File: src/rtl/osiris_pkg.sv
// Shared execute-stage definitions: RV32M funct3 codes and the muldiv FSM encoding.
package osiris_pkg;

  localparam logic [2:0] OP_MUL    = 3'b000;
  localparam logic [2:0] OP_MULH   = 3'b001;
  localparam logic [2:0] OP_MULHSU = 3'b010;
  localparam logic [2:0] OP_MULHU  = 3'b011;
  localparam logic [2:0] OP_DIV    = 3'b100;
  localparam logic [2:0] OP_DIVU   = 3'b101;
  localparam logic [2:0] OP_REM    = 3'b110;
  localparam logic [2:0] OP_REMU   = 3'b111;

  typedef enum logic [1:0] {
    IDLE = 2'b00,
    CALC = 2'b01,
    DONE = 2'b10
  } md_state_e;

endpackage

File: src/rtl/adder.sv
// Plain ripple-style adder with carry-in; subtraction is done by the caller inverting b and setting cin.
module adder #(
  parameter int WIDTH = 8
) (
  input  logic [WIDTH-1:0] a_i,
  input  logic [WIDTH-1:0] b_i,
  input  logic             cin_i,
  output logic [WIDTH-1:0] sum_o
);

  assign sum_o = a_i + b_i + {{(WIDTH-1){1'b0}}, cin_i};

endmodule

File: src/rtl/muldiv_iter.sv
// Iterative RV32M multiply/divide: radix-2 shift-add multiply and restoring divide sharing one adder.
module muldiv_iter
  import osiris_pkg::*;
#(
  parameter int WIDTH = 32
) (
  input  logic             i_clk,
  input  logic             i_rst_n,
  input  logic             i_start_EX,
  input  logic [2:0]       i_op_EX,
  input  logic [WIDTH-1:0] i_rd1_EX,
  input  logic [WIDTH-1:0] i_rd2_EX,
  input  logic             i_flush_EX,
  output logic             o_ready_EX,
  output logic             o_valid_EX,
  output logic [WIDTH-1:0] o_result_EX
);

  localparam int CNT_W = $clog2(WIDTH + 1);
  localparam logic [WIDTH-1:0] MIN_NEG = {1'b1, {(WIDTH-1){1'b0}}};

  function automatic logic [WIDTH-1:0] neg_n(input logic [WIDTH-1:0] x);
    return ~x + {{(WIDTH-1){1'b0}}, 1'b1};
  endfunction

  function automatic logic [2*WIDTH-1:0] neg_w(input logic [2*WIDTH-1:0] x);
    return ~x + {{(2*WIDTH-1){1'b0}}, 1'b1};
  endfunction

  md_state_e            state_q;
  logic [CNT_W-1:0]     cnt_q;
  logic [2:0]           op_q;
  logic                 neg_q;
  logic                 rneg_q;
  logic [WIDTH-1:0]     addend_q;
  logic [2*WIDTH-1:0]   prod_q;
  logic [2*WIDTH-1:0]   prod_d;
  logic [WIDTH-1:0]     result_q;
  logic [WIDTH-1:0]     result_d;

  logic [WIDTH:0]       add_a, add_b, add_sum;
  logic                 add_cin;

  logic                 sgn_a, sgn_b, div_zero, div_ovf, special;
  logic [WIDTH-1:0]     mag_a, mag_b, special_res;
  logic [2*WIDTH-1:0]   prod_s;
  logic [WIDTH-1:0]     quo_s, rem_s;

  // Accept-time decode: signedness, magnitudes and the one-edge special cases.
  always_comb begin
    sgn_a    = i_rd1_EX[WIDTH-1] & ((i_op_EX == OP_MULH) | (i_op_EX == OP_MULHSU) |
                                    (i_op_EX == OP_DIV)  | (i_op_EX == OP_REM));
    sgn_b    = i_rd2_EX[WIDTH-1] & ((i_op_EX == OP_MULH) | (i_op_EX == OP_DIV) |
                                    (i_op_EX == OP_REM));
    mag_a    = sgn_a ? neg_n(i_rd1_EX) : i_rd1_EX;
    mag_b    = sgn_b ? neg_n(i_rd2_EX) : i_rd2_EX;
    div_zero = i_op_EX[2] & (i_rd2_EX == '0);
    div_ovf  = ((i_op_EX == OP_DIV) | (i_op_EX == OP_REM)) &
               (i_rd1_EX == MIN_NEG) & (i_rd2_EX == '1);
    special  = div_zero | div_ovf;
    if (div_zero) special_res = i_op_EX[1] ? i_rd1_EX : '1;
    else          special_res = i_op_EX[1] ? '0 : i_rd1_EX;
  end

  // Divide: trial-subtract divisor from {rem, next dividend bit}. Multiply: add multiplicand to high half.
  always_comb begin
    if (op_q[2]) begin
      add_a   = {prod_q[2*WIDTH-1:WIDTH], prod_q[WIDTH-1]};
      add_b   = ~{1'b0, addend_q};
      add_cin = 1'b1;
    end else begin
      add_a   = {1'b0, prod_q[2*WIDTH-1:WIDTH]};
      add_b   = {1'b0, addend_q};
      add_cin = 1'b0;
    end
  end

  adder #(.WIDTH(WIDTH + 1)) u_adder (
    .a_i   (add_a),
    .b_i   (add_b),
    .cin_i (add_cin),
    .sum_o (add_sum)
  );

  always_comb begin
    if (op_q[2]) begin
      if (add_sum[WIDTH]) prod_d = {add_a[WIDTH-1:0], prod_q[WIDTH-2:0], 1'b0};
      else                prod_d = {add_sum[WIDTH-1:0], prod_q[WIDTH-2:0], 1'b1};
    end else begin
      if (prod_q[0]) prod_d = {add_sum, prod_q[WIDTH-1:1]};
      else           prod_d = {1'b0, prod_q[2*WIDTH-1:1]};
    end
  end

  // Finalisation: restore signs, then pick the half or quotient/remainder the op asks for.
  always_comb begin
    prod_s = neg_q  ? neg_w(prod_q) : prod_q;
    quo_s  = neg_q  ? neg_n(prod_q[WIDTH-1:0]) : prod_q[WIDTH-1:0];
    rem_s  = rneg_q ? neg_n(prod_q[2*WIDTH-1:WIDTH]) : prod_q[2*WIDTH-1:WIDTH];
    case (op_q)
      OP_MUL:                       result_d = prod_s[WIDTH-1:0];
      OP_MULH, OP_MULHSU, OP_MULHU: result_d = prod_s[2*WIDTH-1:WIDTH];
      OP_DIV, OP_DIVU:              result_d = quo_s;
      default:                      result_d = rem_s;
    endcase
  end

  always_ff @(posedge i_clk) begin
    if (!i_rst_n) begin
      state_q  <= IDLE;
      cnt_q    <= '0;
      result_q <= '0;
    end else if (i_flush_EX) begin
      state_q <= IDLE;
    end else begin
      case (state_q)
        IDLE, DONE: begin
          if (i_start_EX) begin
            op_q     <= i_op_EX;
            neg_q    <= sgn_a ^ sgn_b;
            rneg_q   <= sgn_a;
            addend_q <= i_op_EX[2] ? mag_b : mag_a;
            prod_q   <= {{WIDTH{1'b0}}, (i_op_EX[2] ? mag_a : mag_b)};
            cnt_q    <= '0;
            if (special) begin
              result_q <= special_res;
              state_q  <= DONE;
            end else begin
              state_q  <= CALC;
            end
          end else begin
            state_q <= IDLE;
          end
        end
        CALC: begin
          if (cnt_q == CNT_W'(WIDTH)) begin
            result_q <= result_d;
            state_q  <= DONE;
          end else begin
            prod_q <= prod_d;
            cnt_q  <= cnt_q + CNT_W'(1);
          end
        end
        default: state_q <= IDLE;
      endcase
    end
  end

  assign o_ready_EX  = (state_q != CALC);
  assign o_valid_EX  = (state_q == DONE);
  assign o_result_EX = result_q;

endmodule

File: config.mk
export PLATFORM = asap7
export DESIGN_NAME = muldiv_iter
export DESIGN_NICKNAME = d
export VERILOG_FILES = /design/src/rtl/osiris_pkg.sv /design/src/rtl/adder.sv /design/src/rtl/muldiv_iter.sv
export SDC_FILE = /design/constraint.sdc
export NUM_CORES = 1
export LEC_CHECK = 0
export ABC_AREA = 1
export BUFFER_PORTS_ARGS = -buffer_cell BUFx4_ASAP7_75t_R
export CORE_AREA = 2 2 20.1 27.5
export CORNER = BC
export DETAILED_ROUTE_END_ITERATION = 16
export DIE_AREA = 0 0 22.1 29.5
export GPL_ROUTABILITY_DRIVEN = 0
export PLACE_DENSITY = 0.87
export SLEW_MARGIN = 20
export SYNTH_ARGS = -nofsm -noshare
export SYNTH_HDL_FRONTEND = slang
export SYNTH_SLANG_ARGS = --single-unit
File: constraint.sdc
# times in ps, capacitances in fF
create_clock -name i_clk -period 380 [get_ports i_clk]
set_clock_uncertainty 15 [all_clocks]
set_input_delay 76 -clock i_clk [delete_from_list [all_inputs] [get_ports i_clk]]
set_output_delay 76 -clock i_clk [all_outputs]
set_load 2 [all_outputs]
==> results of run 1 <==
==> kinds of logic (layout without fill, tap and decap cells) <==
group           after synthesis  in the layout
flops                       141            141
fa+ha+maj                    14             14
buf+inv                     464            561
simple gates                827            827
compound gates              885            885
xor+xnor                    200            200
==> worst max-delay path by stage <==
stage,startpoint,endpoint,cells past startpoint
6_report,op_q[2],prod_q[54],17
2_1_floorplan,op_q[2],prod_q[51],21
5_1_grt,op_q[2],prod_q[54],16
4_1_cts,op_q[2],prod_q[56],16
3_5_place_dp,op_q[2],prod_q[56],16
3_3_place_gp,op_q[2],prod_q[56],16
==> area by class of cell <==
type / instances / area [um^2] / area share, %
repair buffers: 231 / 23.8 / 8.04
clock buffers: 23 / 6.68 / 2.26
clock inverters: 9 / 1.05 / 0.355
repair inverters: 1 / 0.0583 / 0.0197
flip-flops and latches: 141 / 41.1 / 13.9
multi-input cells: 1926 / 205 / 69.2
well taps: 186 / 5.42 / 1.83
inverters: 297 / 13.1 / 4.44
==> power breakdown <==
group	switching, W	internal, W	total [W]
combinational	0.00252	0.00187	0.00439
sequential	0.000182	0.000746	0.000928
clock	0.000294	0.000519	0.000812
total	0.00300	0.00314	0.00613
==> flip-flops by register name, indices dropped and copies added, names as in the netlist <==
register	cells
addend_q	32
cnt_q	6
neg_q	1
o_result_EX	32
op_q	3
prod_q	64
rneg_q	1
state_q	2
==> cell usage in the layout, fill, tap and decap left out, types with 53 or more instances in the layout <==
cell	synthesis	final
BUFx3_ASAP7_75t_R	1	102
AO21x1_ASAP7_75t_R	310	310
AND2x2_ASAP7_75t_R	119	119
NOR2x1_ASAP7_75t_R	234	228
AND3x1_ASAP7_75t_R	112	112
INVx1_ASAP7_75t_R	296	290
OA21x2_ASAP7_75t_R	53	53
DFFHQNx1_ASAP7_75t_R	141	140
XOR2x2_ASAP7_75t_R	168	168
OAI21x1_ASAP7_75t_R	204	204
AOI21x1_ASAP7_75t_R	241	241
NAND2x1_ASAP7_75t_R	276	271
BUFx4_ASAP7_75t_R	2	104
==> critical path: cells and delay by family, from the launching register on <==
kind / cells / cell delay (ps)
xor gates and xnor gates: 2 / 65
and+or+nand+nor: 6 / 76
DFF: 1 / 66
buffers and inverters: 5 / 77
AOI/OAI and AO/OA: 4 / 51
==> metrics by stage <==
step                setup WS, ps  cells
floorplan                   11.7   2531
global placement            15.3   2749
detailed placement          8.89   2749
CTS                         2.42   2781
global route               -7.80   2814
finish                      1.35   2814
==> repair_timing <==
item / 4_1_cts / 5_1_grt
endpoints found under the hold margin: 0 / 0
setup endpoints to repair: 0 / 33
hold buffers: 0 / 0
gates resized for setup: 0 / 33
setup buffers: 0 / 28
==> metal layers <==
metal	share of wire (%)	up-vias	routed length (um)	global-route usage, %
M7	0.36	-	28	0.215
M4	11	353	873	3.14
M2	27	12279	2090	25.0
M3	54	1997	4190	31.6
M6	0.12	10	9	0.0189
M5	7.2	16	559	5.82
M1	-	8528	-	-
==> metrics list, run 1 <==
- The synthesized netlist devotes a little over a third of its cell area to compound gates.
* Fraction of synthesized cell area in xor and xnor cells: between 10% and 20%
* Proportion of netlist area held by the largest area contributor: 15.1%
- Power spread over the standard cell area amounts to approximately 21,000 mW/mm^2.
* Ranking of synthesized cells by instance count: AO21x1_ASAP7_75t_R, INVx1_ASAP7_75t_R, NAND2x1_ASAP7_75t_R
* Final core utilization: about two thirds
- The run finished with clean final reports.
* VDD IR-drop max: 8.48 mV
- The die covers 652 um^2.
* Inserted Clock Buffers: 17
- The count of nets left with antenna violations once routing finished came out at 0.
- After synthesis, the largest family of logic cells by area is compound AO/OA/AOI/OAI gates.
- Core area: between 400 and 500 um^2
* Number of port buffers: between 100 and 150
- Most used standard cell by instance count after synthesis: AO21x1_ASAP7_75t_R
- The later pin in the worst-skew pair is clocked with a latency of 63 ps.
* Total DRC errors in the routed layout: 0
- The endpoint identified for the worst register-to-register timing path is prod_q[54].
- The clock drives 141 sinks.
- Hold Path Sink: cnt_q[1]
- Summed over all failing endpoints, the final setup total negative slack is 0 ps.
* Top flip-flop cell by instance count after synthesis: DFFHQNx1_ASAP7_75t_R
- The floorplan has 93 rows.
* Data arrival time of the critical path: 409 ps
- In this run the worst path has a maximum fanout of 15.
- Vias after detailed routing: 23,183
- Critical path type: flop to flop
- Sequential cells were found to cover 15.1% of the synthesized design area.
- Setup violations remaining at the end of the flow were counted as 0.
- Async S/R FF share, synth: 0%
- Summing the areas of all and, or, nand and nor instances in the mapped netlist gives 27.4% of the synthesized area.
- Placed wire-length estimate: 6270 um
- Routed wire length: 7750 um
* Finished Cell Area: between 200 and 300 um^2
- Of the total synthesized cell area, the portion taken by full adders, half adders and majority gates is 0.702%.
- Area of the mapped netlist: 272 um^2
- Pin count of the biggest net entering global routing: 78
- Walking the worst path, the cells encountered are INVx5, BUFx6f, NOR2x1, AOI21x1, XOR2x2, NOR2x2, NAND2x1, INVx1, NAND2x1, INVx1, AOI21x1, NAND2x2, XOR2x2, BUFx3, NAND2x1, AOI21x1, OAI21x1.
- After filler insertion, the fill cell instance count of the layout stands at 2,146.
- At the pin with the least slew margin, the transition time is 171 ps.
* Hold Crit Class: flop to flop
- Largest stage delay, worst path: 66 ps
- Based on the critical path, the design can be clocked at up to 2640 MHz.
* Sum of overflow across all layers after global routing: 0
- Global-route wire length before repair: between 10,000 and 15,000 um
- For this run, the number of Yosys warnings is 1.
- Final cycle utilization of the critical path: 99.6%
* Setup crit start kind: flop
* Number of instances in the synthesized netlist: about 2,500
- The worst hold path begins at cnt_q[1].
- Final critical delay including setup and external delays: 379 ps
- Counting every net in the synthesized netlist gives 2,603.
* Clock buffer depth: 2
* Count of cell types in the netlist: 44
- The count of pins over their slew limit is 0.
* Power after layout: roughly 0.006 W
- Cell taking the most area after synthesis: DFFHQNx1_ASAP7_75t_R
* H-tree depth: 4
- In this run the vertical extent of the chip is 29.5 um.
* Diode insertion count for antenna repair: 0
* Final net count: 2,687
* R2R cell count: 17
- First-pass iteration count of the detailed router: 4
- Across the run, the number of max-cap violations was 0.
- Pin placement for this block handled 105 I/O pins.
- Crit end category: flop
- For this block, the initial DRC count from the detailed router was approximately 430.
- Clock tree from TritonCTS: done
- The via count of the first global-routing pass is slightly above 20,000.
- The final hold violation count was 0.
* Setup slack of the worst register-to-register path: roughly 1.3 ps
* #FFs+latches synth: between 100 and 150
* Root buffer cell: BUFx8_ASAP7_75t_R
- Setup repair after global routing missed its margin: true
- For this configuration, the core starts out at a cell density of about 60%.
* Count of cells along the worst hold path: 1
- Final hold analysis gives a worst-case slack of between 20 and 25 ps.
* Average cell area after synthesis: 0.107 um^2
- Dividing the detail-routed wire length by the instance count gives about 2.8 um.
- Of the cells placed in the final design, the portion with a size suffix greater than 1 is 26.8%.
- Global routing used 13.7% of the available tracks.
- Clock-pin slew on the worst setup and hold paths: roughly 11 ps
- STA puts the critical path data required time at slightly above 400 ps.
* Critical-path cell with the highest stage delay: DFFHQNx3_ASAP7_75t_R
- Cell types occupying the most area after synthesis: DFFHQNx1_ASAP7_75t_R, AOI21x1_ASAP7_75t_R, AO21x1_ASAP7_75t_R, XOR2x2_ASAP7_75t_R, NAND2x1_ASAP7_75t_R
* Total cell area at the placement stage: 284 um^2
- In this run the tightest slew margin relative to its limit is 46.5%.
- Leakage power total: about 200 nW
- The die is 22.1 um wide.
- Post-DR vias/cell: 8.24
* Area added between synthesis and finish: 8.85%
* Reg-to-reg startpoint: op_q[2]
Note: power is estimated with default switching activity, not from simulation.
==> run 2, diff against run 1 <==
--- a/config.mk
+++ b/config.mk
@@ -7,12 +7,13 @@
 export LEC_CHECK = 0
 export ABC_AREA = 1
 export BUFFER_PORTS_ARGS = -buffer_cell BUFx4_ASAP7_75t_R
-export CORE_AREA = 2 2 20.1 27.5
+export CELL_PAD_IN_SITES_DETAIL_PLACEMENT = 0
+export CELL_PAD_IN_SITES_GLOBAL_PLACEMENT = 1
+export CORE_AREA = 2 2 22.1 30.2
 export CORNER = BC
 export DETAILED_ROUTE_END_ITERATION = 16
-export DIE_AREA = 0 0 22.1 29.5
-export GPL_ROUTABILITY_DRIVEN = 0
-export PLACE_DENSITY = 0.87
+export DIE_AREA = 0 0 24.1 32.2
+export PLACE_DENSITY = 0.9
 export SLEW_MARGIN = 20
 export SYNTH_ARGS = -nofsm -noshare
 export SYNTH_HDL_FRONTEND = slang
==> run 2 against run 1 <==
The flow now finishes with violations (setup timing). Global-route usage shrank 1.9 points. Wire length up 1.4%. Clock-buffer cell count grew 1. Critical path depth down 12. Core utilization decreased by 12 points. Via count down 3.0%. Worst hold slack about the same. Clock power rose by 4.8%. Sequential share of layout area barely moved. Critical path type is now flop to output pin. Largest power group unchanged.
==> metrics list, run 2 (synthesis results as in run 1) <==
- Sum of overflow across all layers after global routing: 0 (unchanged)
- Area added between synthesis and finish: 8.78% (about the same)
* Crit end category: output pin
- The clock insertion delay at the later pin of the skew report came to 65 ps (+2 ps).
* Net switching power: 0.00298 W (-0.56%)
- The via count of the first global-routing pass came to 20,336 (-1.4%).
- The layout filler cell count was 2,892 (+35%).
- The run finished, with violations left.
* Most frequent cells in the layout: AO21x1_ASAP7_75t_R, INVx1_ASAP7_75t_R, NAND2x1_ASAP7_75t_R
- Number of port buffers: 104 (unchanged)
* Global Route Usage Sum: 11.8% (-1.9 points)
* Root buffer cell: BUFx8_ASAP7_75t_R
* Largest register FFs: 64 (unchanged)
* TritonCTS Sinks: 141 (unchanged)
- Count of cells along the worst hold path: 1 (unchanged)
- The post-placement worst setup slack came to -1.87 ps (-10.8 ps).
- The worst hold path begins at cnt_q[1].
* Vias after detailed routing: 22,493 (-3.0%)
- Transition at the pin with the smallest max-transition slack: 271 ps (+99.4 ps)
* Count of nets left with antenna violations after detail routing: 0 (unchanged)
- Count of pins over their slew limit: 0 (unchanged)
* CP required: 289 ps (-122 ps)
- Max transition margin: 15.5% (-31 points)
- Leaving out fill and tap cells, the most frequent cell in the layout is AO21x1_ASAP7_75t_R.
- Final cycle utilization of the critical path: 101% (+1.5 points)
- Data arrival time of the critical path: 293 ps (-116 ps)
* Maximum clock rate: 2600 MHz (-1.5%)
- Worst flop-to-flop path endpoint: prod_q[44]
* Leakage power total: 196 nW (-0.24%)
- VDD IR-drop max: 7.37 mV (-13%)
- The DRC marker count from the first detailed-route iteration is 449 (+3.7%).
* Final-report setup violation count: 3 (+3)
- The startpoint identified for the worst register-to-register timing path is op_q[2].
- Slack of the critical path: -4.47 ps (-5.82 ps)
- Critical path type: flop to output pin
* Global-route wire length before repair: 11,500 um (+1.8%)
- Total DRC errors in the routed layout: 0 (unchanged)
- Portion of total power attributed to sequential cells: 15.3% (+0.2 points)
* Weighted congestion at the end of routability-driven global placement: roughly 0.66
* Register name with the most flops: prod_q
* Effective utilization at floorplan: 48.8% (-11 points)
- Number of max-capacitance violations reported: 0 (unchanged)
- Internal Dissipation: 0.00313 W (-0.10%)
- The via density per instance is 7.97 (-3.2%).
- The worst setup path is launched from a flop.
* Hold Path Sink: cnt_q[1]
- The biggest fanout along the worst timing path came to 94 (+79).
* Clock buffer depth: 2 (unchanged)
* Inserted Clock Buffers: 17 (unchanged)
* Die boundary width: 24.1 um (+9.0%)
- Placed wire-length estimate: 6470 um (+3.2%)
- The portion of total power attributed to combinational logic was 70.8% (-0.8 points).
- Setup repair after global routing missed its margin: true
* Final critical delay including setup and external delays: 384 ps (+5.82 ps)
* Fin. Hold Viols: 0 (unchanged)
- Share of layout cells above drive strength 1: 26.4% (-0.40 points)
* Setup TNS: -4.70 ps (-4.70 ps)
- Final net count: 2,674 (-0.48%)
- The depth of the CTS H-tree was 4 (unchanged).
* Clock-pin slew on the worst setup and hold paths: 10 ps (about the same)
- Io pins: 105 (unchanged)
- Clock tree from TritonCTS: done
* Diode insertion count for antenna repair: 0 (unchanged)
- The per-cell routed wire length was 2.78 um (+1.1%).
* Vertical die dimension: 32.2 um (+9.2%)
* Hold Crit Class: flop to flop
- The switching share of power was 48.7% (-0.12 points).
- Power after layout: 0.00611 W (-0.33%)
* Hold-fix buffer count after cts: 0 (unchanged)
- Num rows: 103 (+11%)
* Failing checks: setup timing
- The register-to-register path setup slack was -0.1 ps (about the same).
- The post-detailed-routing wire length was 7850 um (+1.4%).
- The power per unit of standard cell area is 20,700 mW/mm^2 (-0.26%).
* R2R cell count: 19 (+2)
- First-pass iteration count of the detailed router: 5 (+1)
* Die Footprint: 776 um^2 (+19%)
* Clock Power Share: 13.9% (+0.7 points)
* Pin count of the biggest net entering global routing: 95 (+22%)
- The core outline area was 557 um^2 (+23%).
run 2: cell type report:
cell class | count | area [um^2] | share of cell area, %
Sequential cell | 141 | 41.1 | 13.9
Timing Repair Buffer | 219 | 22.5 | 7.62
Inverter | 297 | 13.1 | 4.44
Clock buffer | 24 | 7.12 | 2.41
Clock inverter | 8 | 0.977 | 0.330
Tap cell | 206 | 6.01 | 2.03
Multi-Input combinational cell | 1926 | 205 | 69.3
run 2: per-layer routing:
layer  share of wire [%]  track usage, %  vias up  wire length, um
M5                   6.1            4.97        0              483
M1                     -               -     8503                -
M4                   8.2            2.43      226              642
M3                    54            27.0     1430             4270
M7                     0               0        -                0
M2                    31            22.2    12334             2460
M6                     0               0        0                0
run 2: timing repair:
item / in CTS / in global routing
setup buffers: 2 / 23
hold endpoints to repair: 0 / 0
pin swaps: 1 / 9
cloned: 0 / 2
endpoints found under the setup margin: 25 / 33
resized for setup: 2 / 32
run 2: worst max-delay path, cell delays in order (launching register included):
cell and delay (ps):
DFFHQNx1_ASAP7_75t_R 45, INVx1_ASAP7_75t_R 17, AND2x2_ASAP7_75t_R 21, INVx2_ASAP7_75t_R 7, BUFx6f_ASAP7_75t_R 20, BUFx4_ASAP7_75t_R 56
run 2: stage by stage:
| stage | util [%] | cells | hold WS, ps | instance area, um^2 |
|---|---|---|---|---|
| final | 53.1 | 2821 | 23.9 | 296 |
| after global routing | 53.1 | 2821 | 20.9 | 296 |
| after CTS | 52.4 | 2796 | 21.3 | 292 |
| after detailed placement | 50.9 | 2762 | 23.7 | 284 |
| after global placement | 50.9 | 2762 | 23.6 | 284 |
| after floorplan | - | 2531 | 22.1 | 272 |
run 2: power groups by stage:
stage               logic [W]  clock network, W  registers [W]
CTS                   0.00415          0.000849       0.000928
finish                0.00433          0.000851       0.000936
global route          0.00445          0.000870       0.000941
detailed placement    0.00413                 0       0.000947
global placement      0.00409                 0       0.000946
floorplan             0.00376                 0       0.000835
run 2: worst max path at each step:
stage / startpoint / endpoint / slack [ps] / cells past startpoint
global placement: op_q[2] / prod_q[63] / -0.6 / 18
finish: state_q[0] / o_ready_EX / -4 / 5
detailed placement: op_q[2] / prod_q[63] / -2 / 18
floorplan: op_q[2] / prod_q[51] / 12 / 21
CTS: op_q[2] / prod_q[34] / 3 / 19
global route: op_q[2] / prod_q[44] / -11 / 19
==> run 3, diff against run 2 <==
--- a/config.mk
+++ b/config.mk
@@ -9,12 +9,14 @@
 export BUFFER_PORTS_ARGS = -buffer_cell BUFx4_ASAP7_75t_R
 export CELL_PAD_IN_SITES_DETAIL_PLACEMENT = 0
 export CELL_PAD_IN_SITES_GLOBAL_PLACEMENT = 1
-export CORE_AREA = 2 2 22.1 30.2
+export CORE_AREA = 1 1 21.5 29.8
 export CORNER = BC
 export DETAILED_ROUTE_END_ITERATION = 16
-export DIE_AREA = 0 0 24.1 32.2
+export DIE_AREA = 0 0 22.5 30.8
 export PLACE_DENSITY = 0.9
 export SLEW_MARGIN = 20
 export SYNTH_ARGS = -nofsm -noshare
 export SYNTH_HDL_FRONTEND = slang
+export SYNTH_HIERARCHICAL = 1
+export SYNTH_MINIMUM_KEEP_SIZE = 0
 export SYNTH_SLANG_ARGS = --single-unit
==> run 3 against run 2 <==
The run still ends with setup timing unresolved. Power is 18% lower. Critical path depth is 10 higher. Sequential share of layout area is 0.88 points lower. Sequential power is 7.4% lower. Area after synthesis is 4.5% higher. Clock-buffer cell count is 1 lower. Worst hold slack better by 3.1 ps. Register-to-register slack worse by 2 ps. First-iteration DRC count is 50% higher. Cell count is 6.9% higher. Synthesized cell count is 4.6% higher. Non-clock buffer count is 62 higher. Critical path type is now flop to flop. Largest cell class unchanged. Highest routed layer unchanged.
==> metrics list, run 3 <==
* Run status: finished, violations left
- Failing checks: setup timing
* Hold Crit Class: input port to flop
* Maximum clock rate: 2620 MHz (+0.59%)
- The leakage power summed over all cells was 212 nW (+8.1%).
* #FFs+latches synth: 141 (unchanged)
- The count of distinct cell types in the synthesized netlist came to 44 (unchanged).
- The depth of the CTS H-tree came to 4 (unchanged).
- Clock-pin slew on the worst setup and hold paths: 11 ps (about the same)
- The via count of the first global-routing pass was 21,776 (+7.1%).
- Number of cells on the critical path: 15 (+10)
- The biggest area contributor in the post-synthesis netlist is DFFHQNx1_ASAP7_75t_R.
- The length of routed M3 wiring was 4780 um (+12%).
- Routed wire length: 8740 um (+11%)
* Largest register FFs: 64 (unchanged)
* Final cycle utilization of the critical path: 101% (-0.59 points)
- Total DRC errors in the routed layout: 0 (unchanged)
- The chip width is 22.5 um (-6.6%).
* Cell types occupying the most area after synthesis: DFFHQNx1_ASAP7_75t_R, NOR2x1_ASAP7_75t_R, NAND2x1_ASAP7_75t_R, XOR2x2_ASAP7_75t_R, AO21x1_ASAP7_75t_R
* Cell breakdown of the critical path: BUFx6f, BUFx12f, NOR2x1, AO21x2, XOR2x2, AND2x2, AND3x1, AND2x2, AOI21x1, OAI21x1, XOR2x1, NOR2x2, BUFx6f, AO221x1, AO32x1
- Number of max-capacitance violations reported: 0 (unchanged)
- The share of synthesized registers carrying an async set or reset was 0% (unchanged).
- The depth of the worst register-to-register path is 15 (-4).
* Share of layout cells above drive strength 1: 26.3% (-0.17 points)
- Slack of the critical path: -2.23 ps (+2.24 ps)
- Number of warnings reported in the yosys synthesis log: 33 (+32)
- The aggregate global routing overflow was 0 (unchanged).
* Final-report setup violation count: 20 (+17)
- The initial core utilization is 48.5% (-0.29 points).
- The biggest fanout along the worst timing path was 23 (-76%).
* Global-route wire length before repair: 12,600 um (+9.9%)
* Data arrival time of the critical path: 424 ps (+131 ps)
- The count of boundary I/O pins is 105 (unchanged).
* Crit end category: flop
- Diode insertion count for antenna repair: 0 (unchanged)
* Die Footprint: 693 um^2 (-11%)
* TritonCTS Sinks: 141 (unchanged)
- Vertical die dimension: 30.8 um (-4.3%)
* Number of port buffers: 104 (unchanged)
- Final std cells w/o fill: 3,015 (+6.9%)
- The transition at the pin with the smallest max-transition slack was 167 ps (-103 ps).
* Most frequent cells in the layout: NOR2x1_ASAP7_75t_R, NAND2x1_ASAP7_75t_R, INVx1_ASAP7_75t_R
- Placed wire-length estimate: 7140 um (+10%)
* Count of pins over their slew limit: 0 (unchanged)
- The clock insertion delay at the later pin of the skew report came to 64 ps (about the same).
- The M4 layer wire length in the routed design came to 842 um (+31%).
- By count the netlist is led by NOR2x1_ASAP7_75t_R, NAND2x1_ASAP7_75t_R, INVx1_ASAP7_75t_R.
* Commonest non-fill, non-tap cell in the layout: NOR2x1_ASAP7_75t_R
- For this design, the slowest cell found on the critical path is DFFHQNx3_ASAP7_75t_R.
* Avg WL per Cell: 2.90 um (+4.1%)
* Clock tree from TritonCTS: done
- The sequential-to-total area share from yosys stat came to 14.5% (-0.65 points).
- The global routing usage summed across all routing layers came to 14.7% (+3.0 points).
* Final net count: 2,863 (+7.1%)
- Area added between synthesis and finish: 11.1%
- The final hold violation count is 0 (unchanged).
- Critical path type: flop to flop
- Clock tree synthesis selected as its root buffer the cell BUFx8_ASAP7_75t_R.
- The mapped cell area came to 284 um^2 (+4.5%).
- The power per unit of standard cell area came to 15,800 mW/mm^2 (-23%).
- The core outline area was 586 um^2 (+5.1%).
- The required arrival time at the worst endpoint was 422 ps (+133 ps).
* Register name with the most flops: prod_q
- In this design, the largest share of critical-path delay is due to compound AO/OA/AOI/OAI gates.
- The number of buffers on the longest clock path was 2 (unchanged).
* Average cell area after synthesis: 0.107 um^2 (-0.11%)
- The minimum clock period after layout came to 382 ps (-2.24 ps).
- Proportion of netlist area held by the largest area contributor: 14.5% (-0.65 points)
- The number of buffers created by CTS is 17 (unchanged).
- Num rows: 106 (+2.9%)
- The largest stage delay on the critical path came to 58 ps (+2 ps).
* Setup repair after global routing missed its margin: true
* Top flip-flop cell by instance count after synthesis: DFFHQNx1_ASAP7_75t_R
- Vias after detailed routing: 24,135 (+7.3%)
- Placed instance count: 2,969 (+7.5%)
* WL M2: 2590 um (+5.4%)
- Count of cells along the worst hold path: 2 (+1)
- First-pass iteration count of the detailed router: 6 (+1)
* Max transition margin: 47.8% (+32 points)
- Weighted congestion at the end of routability-driven global placement: 0.680 (+2.6%)
- Count of buffering cells on the critical path with inverters included: 3 (-1)
- The via density per instance came to 8.00 (+0.40%).
* 1st-iter DRT viols: 672 (+50%)
- The synthesized net count was 2,721 (+4.5%).
- Final core utilization: 53.9% (+0.83 points)
* Most used standard cell by instance count after synthesis: NOR2x1_ASAP7_75t_R
* Pin count of the biggest net entering global routing: 86 (-9.5%)
* Number of instances in the synthesized netlist: 2,648 (+4.6%)
- STA classifies the critical path startpoint as a flop.
- The worst supply voltage drop on vdd came to 7.45 mV (+1.1%).
- The antenna violation net count after detailed routing came to 0 (unchanged).
==> run 3: changes by cell type after synthesis, moves of 32 or more <==
cell	previous run	this run
NOR2x1_ASAP7_75t_R	234	407
NAND2x1_ASAP7_75t_R	276	348
AO21x1_ASAP7_75t_R	310	251
AOI21x1_ASAP7_75t_R	241	182
OA21x2_ASAP7_75t_R	53	108
AND2x2_ASAP7_75t_R	119	69
OAI21x1_ASAP7_75t_R	204	171
AND3x1_ASAP7_75t_R	112	80
==> run 3: logic make-up (layout without fill, tap and decap cells) <==
kind of cell	count (synthesis)	after routing	share of synthesized area, %
compound gates	836	836	32.1
xor+xnor	178	178	10.1
fa+ha+maj	12	12	0.605
buf+inv	451	604	8.89
flops	141	141	14.5
simple gates	1030	1032	33.8
==> run 3: worst reg2reg max path, delay by kind of cell, from the launching register on <==
kind | cells | stage delay, ps
AO/OA/AOI/OAI | 5 | 96
AND/OR/NAND/NOR | 5 | 92
XOR/XNOR | 2 | 60
flip-flops | 1 | 58
buffers and inverters | 3 | 56
==> run 3: final cells by class <==
class | count | area, um^2
Clock buffer | 23 | 7.29
Clock inverter | 9 | 2.13
Fill cell | 3087 | 270
Inverter | 291 | 13.0
Multi-Input combinational cell | 2058 | 219
Sequential cell | 141 | 41.1
Tap cell | 212 | 6.18
Timing Repair Buffer | 281 | 27.6
==> run 3: final timing paths <==
check	startpoint	end	slack, ps
worst max register to register	op_q[2]	prod_q[55]	-2
worst max-delay path	op_q[2]	prod_q[55]	-2
worst min-delay path	i_rd1_EX[0]	addend_q[0]	27
worst min register to register	addend_q[17]	addend_q[17]	30
==> run 3: per-stage QoR <==
stage / power (W) / setup slack [ps] / hold slack, ps / area, um^2 / setup TNS (ps)
6_report: 0.00500 / -2.23 / 26.9 / 316 / -19.1
5_1_grt: 0.00511 / -8.23 / 23.4 / 316 / -181
4_1_cts: 0.00490 / 1.51 / 23.3 / 314 / 0
3_5_place_dp: 0.00401 / -0.456 / 27.8 / 304 / -1.30
3_3_place_gp: 0.00398 / 2.79 / 27.4 / 304 / 0
2_1_floorplan: 0.00343 / -21.4 / 22.2 / 285 / -655
==> run 3: timing repair <==
item / 4_1_cts / 5_1_grt
setup buffers: 0 / 10
pin swaps: 0 / 12
resized for setup: 1 / 25
endpoints found under the setup margin: 7 / 33
hold buffers: 0 / 0
gates cloned: 0 / 4
==> run 3: per-layer routing <==
| metal | part of all wire (%) | track usage, % |
|---|---|---|
| M6 | 0 | 0 |
| M3 | 55 | 33.9 |
| M7 | 0 | 0 |
| M2 | 30 | 28.4 |
| M4 | 9.6 | 2.63 |
| M5 | 6.0 | 5.85 |
==> run 3: power by group <==
group	switching [W]	internal, W
registers	0.000150	0.000717
logic	0.00182	0.00141
clock network	0.000324	0.000580
total	0.00230	0.00271
